<file path="src/rtl/fetch_pkg.sv">
// fetch_pkg: definitions shared by the instruction fetch unit and its PC register.
//   - fetch_state_t : fetch controller states (IDLE, REQ, WAIT, HOLD)
//   - ADDR_W_DEF    : default word-address width
//   - DATA_W_DEF    : default instruction width
//   - RESET_PC_DEF  : default fetch address after reset
package fetch_pkg;

    localparam int ADDR_W_DEF   = 10;
    localparam int DATA_W_DEF   = 32;
    localparam int RESET_PC_DEF = 0;

    typedef enum logic [1:0] {
        IDLE = 2'd0,   // just out of reset
        REQ  = 2'd1,   // request presented to instruction memory
        WAIT = 2'd2,   // one request outstanding, waiting for read data
        HOLD = 2'd3    // instruction presented to decode
    } fetch_state_t;

endpackage

</file>
<file path="src/rtl/fetch_pc_reg.sv">
// fetch_pc_reg: fetch program counter.
//   clk      : clock
//   reset    : synchronous, active-low; loads RESET_PC
//   load     : take load_val (redirect); wins over inc
//   load_val : redirect target
//   inc      : advance by one word, wrapping modulo 2^ADDR_W
//   pc       : current fetch PC
module fetch_pc_reg
    import fetch_pkg::*;
#(
    parameter int                ADDR_W   = ADDR_W_DEF,
    parameter logic [ADDR_W-1:0] RESET_PC = ADDR_W'(RESET_PC_DEF)
) (
    input  logic              clk,
    input  logic              reset,
    input  logic              load,
    input  logic [ADDR_W-1:0] load_val,
    input  logic              inc,
    output logic [ADDR_W-1:0] pc
);

    logic [ADDR_W-1:0] pc_reg;

    always_ff @(posedge clk) begin
        if (!reset) begin
            pc_reg <= RESET_PC;
        end else if (load) begin
            pc_reg <= load_val;
        end else if (inc) begin
            pc_reg <= pc_reg + ADDR_W'(1);
        end
    end

    assign pc = pc_reg;

endmodule

</file>
<file path="src/rtl/instr_fetch_unit.sv">
// instr_fetch_unit: fetches one instruction at a time from instruction memory
// and hands it to decode, absorbing branch/jump redirects.
//   clk, reset             : clock, synchronous active-low reset
//   imem_req/imem_addr     : request to instruction memory (held until imem_gnt)
//   imem_gnt               : memory accepted the request
//   imem_rvalid/imem_rdata : read response, at least one cycle after the grant
//   redirect/redirect_pc   : taken branch/jump and its target
//   if_valid/id_ready      : handshake towards decode
//   if_instr/if_pc/if_npc  : instruction, its address and the sequential next address
//   pc                     : current fetch PC
module instr_fetch_unit
    import fetch_pkg::*;
#(
    parameter int                ADDR_W   = ADDR_W_DEF,
    parameter int                DATA_W   = DATA_W_DEF,
    parameter logic [ADDR_W-1:0] RESET_PC = ADDR_W'(RESET_PC_DEF)
) (
    input  logic              clk,
    input  logic              reset,
    output logic              imem_req,
    output logic [ADDR_W-1:0] imem_addr,
    input  logic              imem_gnt,
    input  logic              imem_rvalid,
    input  logic [DATA_W-1:0] imem_rdata,
    input  logic              redirect,
    input  logic [ADDR_W-1:0] redirect_pc,
    output logic              if_valid,
    output logic [DATA_W-1:0] if_instr,
    output logic [ADDR_W-1:0] if_pc,
    output logic [ADDR_W-1:0] if_npc,
    input  logic              id_ready,
    output logic [ADDR_W-1:0] pc
);

    fetch_state_t      state_reg, state_next;
    logic              drop_reg, drop_next;
    logic [ADDR_W-1:0] addr_reg, addr_next;
    logic [ADDR_W-1:0] req_pc_reg, req_pc_next;
    logic              valid_reg, valid_next;
    logic [DATA_W-1:0] instr_reg, instr_next;
    logic [ADDR_W-1:0] if_pc_reg, if_pc_next;
    logic [ADDR_W-1:0] if_npc_reg, if_npc_next;
    logic              pc_inc;
    logic [ADDR_W-1:0] pc_cur;
    logic [ADDR_W-1:0] pc_target;

    // Every redirect loads the PC regardless of state; the register gives
    // load priority over the increment, so the latest redirect always wins.
    fetch_pc_reg #(
        .ADDR_W   (ADDR_W),
        .RESET_PC (RESET_PC)
    ) u_pc_reg (
        .clk      (clk),
        .reset    (reset),
        .load     (redirect),
        .load_val (redirect_pc),
        .inc      (pc_inc),
        .pc       (pc_cur)
    );

    // Address for a request that starts next cycle: a same-cycle redirect
    // overrides the stored PC.
    assign pc_target = redirect ? redirect_pc : pc_cur;

    always_comb begin
        state_next  = state_reg;
        drop_next   = drop_reg;
        addr_next   = addr_reg;
        req_pc_next = req_pc_reg;
        valid_next  = valid_reg;
        instr_next  = instr_reg;
        if_pc_next  = if_pc_reg;
        if_npc_next = if_npc_reg;
        pc_inc      = 1'b0;

        case (state_reg)
            IDLE: begin
                state_next = REQ;
                addr_next  = pc_target;
            end
            REQ: begin
                // The request in flight (addr_reg) is never changed before the
                // grant; a redirect only marks its response as stale.
                if (redirect) begin
                    drop_next = 1'b1;
                end
                if (imem_gnt) begin
                    req_pc_next = addr_reg;
                    // A stale request must not advance the PC: it already
                    // holds the redirect target for the next request.
                    pc_inc      = !drop_reg;
                    state_next  = WAIT;
                end
            end
            WAIT: begin
                if (imem_rvalid) begin
                    if (!drop_reg && !redirect) begin
                        instr_next  = imem_rdata;
                        if_pc_next  = req_pc_reg;
                        if_npc_next = req_pc_reg + ADDR_W'(1);
                        valid_next  = 1'b1;
                        state_next  = HOLD;
                    end else begin
                        drop_next  = 1'b0;
                        addr_next  = pc_target;
                        state_next = REQ;
                    end
                end else if (redirect) begin
                    drop_next = 1'b1;
                end
            end
            HOLD: begin
                if (redirect || id_ready) begin
                    valid_next = 1'b0;
                    addr_next  = pc_target;
                    state_next = REQ;
                end
            end
            default: begin
                state_next = IDLE;
            end
        endcase
    end

    always_ff @(posedge clk) begin
        if (!reset) begin
            state_reg  <= IDLE;
            drop_reg   <= 1'b0;
            addr_reg   <= '0;
            req_pc_reg <= '0;
            valid_reg  <= 1'b0;
            instr_reg  <= '0;
            if_pc_reg  <= '0;
            if_npc_reg <= '0;
        end else begin
            state_reg  <= state_next;
            drop_reg   <= drop_next;
            addr_reg   <= addr_next;
            req_pc_reg <= req_pc_next;
            valid_reg  <= valid_next;
            instr_reg  <= instr_next;
            if_pc_reg  <= if_pc_next;
            if_npc_reg <= if_npc_next;
        end
    end

    assign imem_req  = (state_reg == REQ);
    assign imem_addr = addr_reg;
    assign if_valid  = valid_reg;
    assign if_instr  = instr_reg;
    assign if_pc     = if_pc_reg;
    assign if_npc    = if_npc_reg;
    assign pc        = pc_cur;

endmodule

</file>
<file path="config.mk">
export PLATFORM = asap7
export DESIGN_NAME = instr_fetch_unit
export DESIGN_NICKNAME = d
export VERILOG_FILES = /design/src/rtl/fetch_pkg.sv /design/src/rtl/fetch_pc_reg.sv /design/src/rtl/instr_fetch_unit.sv
export SDC_FILE = /design/constraint.sdc
export NUM_CORES = 1
export LEC_CHECK = 0
export BUFFER_PORTS_ARGS = -buffer_cell BUFx4_ASAP7_75t_R
export CORE_MARGIN = 0.5
export CORE_UTILIZATION = 24
export CORNER = BC
export CTS_CLUSTER_SIZE = 30
export DETAILED_ROUTE_END_ITERATION = 8
export GPL_ROUTABILITY_DRIVEN = 0
export SYNTH_ARGS = -nofsm -noshare
export SYNTH_HDL_FRONTEND = slang
export SYNTH_SLANG_ARGS = --single-unit
</file>
<file path="constraint.sdc">
# times in ps, capacitances in fF
create_clock -name clk -period 200 [get_ports clk]
set_input_delay 40 -clock clk [delete_from_list [all_inputs] [get_ports clk]]
set_output_delay 40 -clock clk [all_outputs]
set_load 5 [all_outputs]
</file>
Word-level counts from Yosys, hierarchy flattened:

Cells that the tools add are included.

* add/sub/neg operators: 2
* equal/unequal tests: 9
* multiplexer cells: 22
* reductions and logical operators: 15

Operators by type and width (number)
* $mux W10: 6
* $pmux W10 S3: 1
* $add A10 B1 Y10 const B: 2
* $mux W1: 8
* $mux W2: 4
* $ne A2 B2 Y1 const B: 4
* $pmux W2 S4: 1
* $reduce_and A4 Y1: 2
* $reduce_and A3 Y1: 2
* $reduce_bool A2 Y1: 3
* $eq A2 B2 Y1 const B: 2
* $pmux W1 S2: 2
* $reduce_and A2 Y1: 2
* $ne A3 B3 Y1 const B: 1
* $reduce_bool A3 Y1: 1
* $eq A2 B1 Y1 const B: 1
* $logic_not A1 Y1: 2
* $logic_not A2 Y1: 1
* $ne A2 B1 Y1 const B: 1
* $logic_and A1 B1 Y1: 1
* $logic_or A1 B1 Y1: 1

* flip-flop bits (word level): 86
* bits of input ports: 48
* output and inout port bits: 74
* logic and storage cells: 57

Logic depth before layout (Yosys ltp):

* depth in word-level cells: 5
* mapped depth: 6
* mapped depth without buffers: 4

Hierarchy:

A second synthesis with hierarchy kept.

* cells, all modules: 463
* area total of the unflattened synthesis: 58.889 um2

Modules (own cells, without submodules)
* instr_fetch_unit: times used 1, cells an instance 387, area each 49.849 um2, sequential area each 22.162 um2
* fetch_pc_reg: times used 1, cells an instance 76, area each 9.040 um2, sequential area each 2.916 um2

Least setup slack after synthesis:

Ideal clock, no wire load.

* path type: register to register
* start: reg u_pc_reg.pc_reg[3], in the netlist u_pc_reg.pc[3]
* end: reg u_pc_reg.pc_reg[8], in the netlist u_pc_reg.pc[8]
* setup time: 10.1 ps
* arrival: 183.2 ps
* required time: 189.9 ps
* setup slack: 6.7 ps
* stages on the path, launching flop included: 5
* buffers on the path: 0
* period minus slack after synthesis: 193.3 ps
* cell sequence: DFFHQNx1 OR5x2 OR5x1 AO211x2 OA211x2

* cells in the longest elaborated chain, start to end: 3

RTL lines
* start, declared: line fetch_pc_reg.sv:22 `logic [ADDR_W-1:0] pc_reg;`
* start signal, assigned: line fetch_pc_reg.sv:28 `pc_reg <= load_val;`
* start signal, assigned: line fetch_pc_reg.sv:30 `pc_reg <= pc_reg + ADDR_W'(1);`
* $add A10 B1 Y10: line fetch_pc_reg.sv:30
* $mux W10: line fetch_pc_reg.sv:29 `end else if (inc) begin`
* $mux W10: line fetch_pc_reg.sv:27 `end else if (load) begin`

Every way passes these cells. The select of a mux whose other input is x is not followed.
A chain may end at the register's enable or synchronous reset.

Worst setup path in the final report:

* start: reg state_reg[1]
* end: out imem_req

* cells in the longest elaborated chain, start to end: 1

RTL lines
* start, declared: line instr_fetch_unit.sv:35 `fetch_state_t state_reg, state_next;`
* start signal, assigned: line instr_fetch_unit.sv:136 `state_reg <= state_next;`
* $eq A2 B1 Y1: line instr_fetch_unit.sv:147 `assign imem_req = (state_reg == REQ);`
* end, declared: line instr_fetch_unit.sv:20 `output logic imem_req,`

Every way passes these cells.

==> results.sh <==
export IMPL_finalHoldViolations=0
export IMPL_rows=58
export IMPL_syn_area_per_cell_um2=0.128
export IMPL_cts_root_buffer="BUFx4"
export IMPL_layout_drive_gt1_share_pct=52.5
export IMPL_ys_warn_count=1
export IMPL_rsz0062_at_grt="no"
export IMPL_path_max_fanout=8
export IMPL_drc_errors=0
export IMPL_synth_cells=468
export IMPL_hold_path_startpoint="redirect_pc[0]"
export IMPL_fin_nets=643
export IMPL_fin_area_um2=79.5
export IMPL_dr_pass1_iters=4
export IMPL_syn_nets=516
export IMPL_ys_types=34
export IMPL_ys_seq_area_share_pct=41.8
export IMPL_cts_tree="done"
export IMPL_cellPowerDensity_nw_per_um2=19500
export IMPL_clkLatencyLatePin_ps=50
export IMPL_grt_ovfl_total=0
export IMPL_area_growth_pct=32.3
export IMPL_cap_violations=0
export IMPL_vdd_drop_max_mv=5.00
export IMPL_cts_max_path_buffers=2
export IMPL_cp_arrival_ps=153
export IMPL_cts_reportedPaths_clkPinSlew_ps=23
export IMPL_ant_nets=0
export IMPL_syn_cell_area_um2=60.0
export IMPL_cts_sinks=86
export IMPL_crit_buf_inv=2
export IMPL_reg2reg_from="u_pc_reg.pc[4]"
export IMPL_outcome="finished, final reports clean"
export IMPL_drt_iter0_markers=139
export IMPL_slew_violations=0
export IMPL_period_needed_ps=193
export IMPL_end_kind="output port"
export IMPL_core_um2=247
export IMPL_hpwl_um=994
export IMPL_vias_per_cell=6.26
export IMPL_path_class="reg2out"
export IMPL_whs_ps=13.8
export IMPL_max_stage_delay_ps=41
export IMPL_ioPinCount=122
export IMPL_setup_viol=0
export IMPL_fin_crit_sh_pct=96.5
export IMPL_layout_cells_non_filler=716
export IMPL_grt_pass1_vias=4094
export IMPL_grt_max_degree=40
export IMPL_regArea_um2=25.1
export IMPL_worst_setup_path_start_kind="flip-flop"
export IMPL_start_util_pct=24.3
export IMPL_ys_seq_elements=86
export IMPL_holdCritPathClass="in2reg"
export IMPL_multi_input_area_um2=28.2
export IMPL_htreeDepth=3
export IMPL_vias=4483
export IMPL_placement_io_buffers=121
export IMPL_worst_r2r_cell_count=4
export IMPL_largest_reg_flops=32
export IMPL_fp_dieH_um=16.8
export IMPL_dieArea_um2=283
export IMPL_worstSetupStartpoint="state_reg[1]"
export IMPL_wl_per_cell_um=1.86
export IMPL_routed_wl_um=1330
export IMPL_fmax_mhz=5180
export IMPL_tightest_slew_ps=69.4
export IMPL_relSlewSlack_pct=78.3
export IMPL_finClkSkew_ps=3.55
export IMPL_fill_cells=1133
export IMPL_die_width_um=16.8
export IMPL_slowest_stage="DFFHQNx1"
export IMPL_grt_pass1_wl_um=2050
export IMPL_cpLargestDelayFamily="buffers and inverters"
export IMPL_hold_depth=3
export IMPL_grt_total_usage_pct=5.73
export IMPL_dpl_cell_area_um2=76.2
export IMPL_path_cells="BUFx3 > AND2x2 > BUFx4"
export IMPL_p_leak_uw=0.0541
export IMPL_cp_depth=3
export IMPL_critPathRequiredTime_ps=160
export IMPL_setup_tns_ps=0
export IMPL_n_antenna_cell=0
export IMPL_place_inst=698
export IMPL_cts_buffers=9
-- cell usage after synthesis --
| library cell | instances | area share, % |
|---|---|---|
| NAND2x1 | 33 | 4.8 |
| AO31x2 | 1 | 0.39 |
| OR3x4 | 1 | 0.22 |
| AO211x2 | 9 | 3.5 |
| AO221x1 | 3 | 0.73 |
| OR4x1 | 3 | 0.51 |
| OR3x1 | 9 | 1.3 |
| INVx1 | 90 | 6.6 |
| AO32x1 | 6 | 1.2 |
| AOI21x1 | 4 | 0.78 |
| OA211x2 | 68 | 13 |
| XOR2x2 | 1 | 0.27 |
| AOI221x1 | 1 | 0.34 |
| OR2x2 | 35 | 5.1 |
| XNOR2x2 | 5 | 1.3 |
| AND5x1 | 2 | 0.39 |
| NOR3x1 | 1 | 0.27 |
| NOR2x1 | 6 | 0.87 |
| BUFx3 | 7 | 1.0 |
| AO21x1 | 14 | 2.0 |
| OR5x2 | 1 | 0.22 |
| AO22x1 | 1 | 0.22 |
| AND2x2 | 14 | 2.0 |
| BUFx2 | 27 | 3.3 |
| DFFHQNx1 | 86 | 42 |
| OR5x1 | 5 | 0.97 |
| INVx3 | 1 | 0.12 |
| BUFx6f | 1 | 0.24 |
| OAI21x1 | 5 | 0.97 |
| OA31x2 | 2 | 0.73 |
| OA21x2 | 9 | 1.5 |
| AND3x1 | 11 | 1.6 |
| AND4x1 | 2 | 0.34 |
| AOI211x1 | 4 | 1.2 |
-- where the power goes --
group / leakage, uW / internal, uW / switching, uW / total (uW)
sequential: 0.0141 / 690 / 24.8 / 715
clock: 0.00191 / 237 / 280 / 516
combinational: 0.0381 / 163 / 155 / 319
total: 0.0541 / 1090 / 460 / 1550
-- per-stage QoR --
step | worst slack (ps) | total power, uW | utilization (%)
finish | 6.98 | 1550 | 32.2
global route | 0.353 | 1590 | 32.2
CTS | 1.47 | 1560 | 32.1
detailed placement | 8.45 | 1060 | 30.9
global placement | 9.19 | 1060 | 30.9
floorplan | 6.69 | 952 | -
-- worst paths after layout --
| check | to | slack, ps |
|---|---|---|
| max | imem_req | 7 |
| min | u_pc_reg.pc[0] | 14 |
| max reg2reg | u_pc_reg.pc[8] | 20 |
| min reg2reg | if_npc[7] | 48 |
-- logic make-up after synthesis --
| logic type | Yosys count | synth area share (%) |
|---|---|---|
| xor gates and xnor gates | 6 | 1.60 |
| and+or+nand+nor | 123 | 18.6 |
| DFF | 86 | 41.8 |
| buffers and inverters | 126 | 11.2 |
| AOI/OAI and AO/OA | 127 | 26.8 |
-- cell type report --
cell class	count	share of cell area (%)
clock inverters	5	1.87
flip-flops and latches	86	31.6
clock buffers	11	2.00
multi-input cells	256	35.5
inverters	91	5.05
well taps	116	4.26
repair buffers	151	19.7
-- layout by cell type (no fill, tap or decap), drive strengths merged, types with 9 or more instances in the layout --
| cell | count |
|---|---|
| AO211 | 9 |
| DFFHQN | 86 |
| OA211 | 68 |
| INV | 92 |
| AND3 | 11 |
| BUF | 162 |
| OR3 | 10 |
| AO21 | 14 |
| OR2 | 35 |
| NAND2 | 33 |
| AND2 | 14 |
| OA21 | 9 |
-- routing by layer --
layer	GRT usage, %	routed length [um]	vias to the layer above
M3	10.3	588	231
M6	0	0	0
M4	2.51	101	70
M7	0	0	-
M5	1.32	46	0
M1	-	-	1823
M2	14.1	595	2359
-- tightest hold or removal path, stage by stage --
cell	delay, ps
BUFx4	16
NAND2x1	11
AOI21x1	9
-- timing repair --
item / CTS / global route
cloned: 0 / 0
setup buffers: 1 / 2
hold buffers: 0 / 0
setup endpoints to repair: 1 / 1
resized for setup: 1 / 0
hold endpoints to repair: 0 / 0
(Power assumes the default switching activity.)
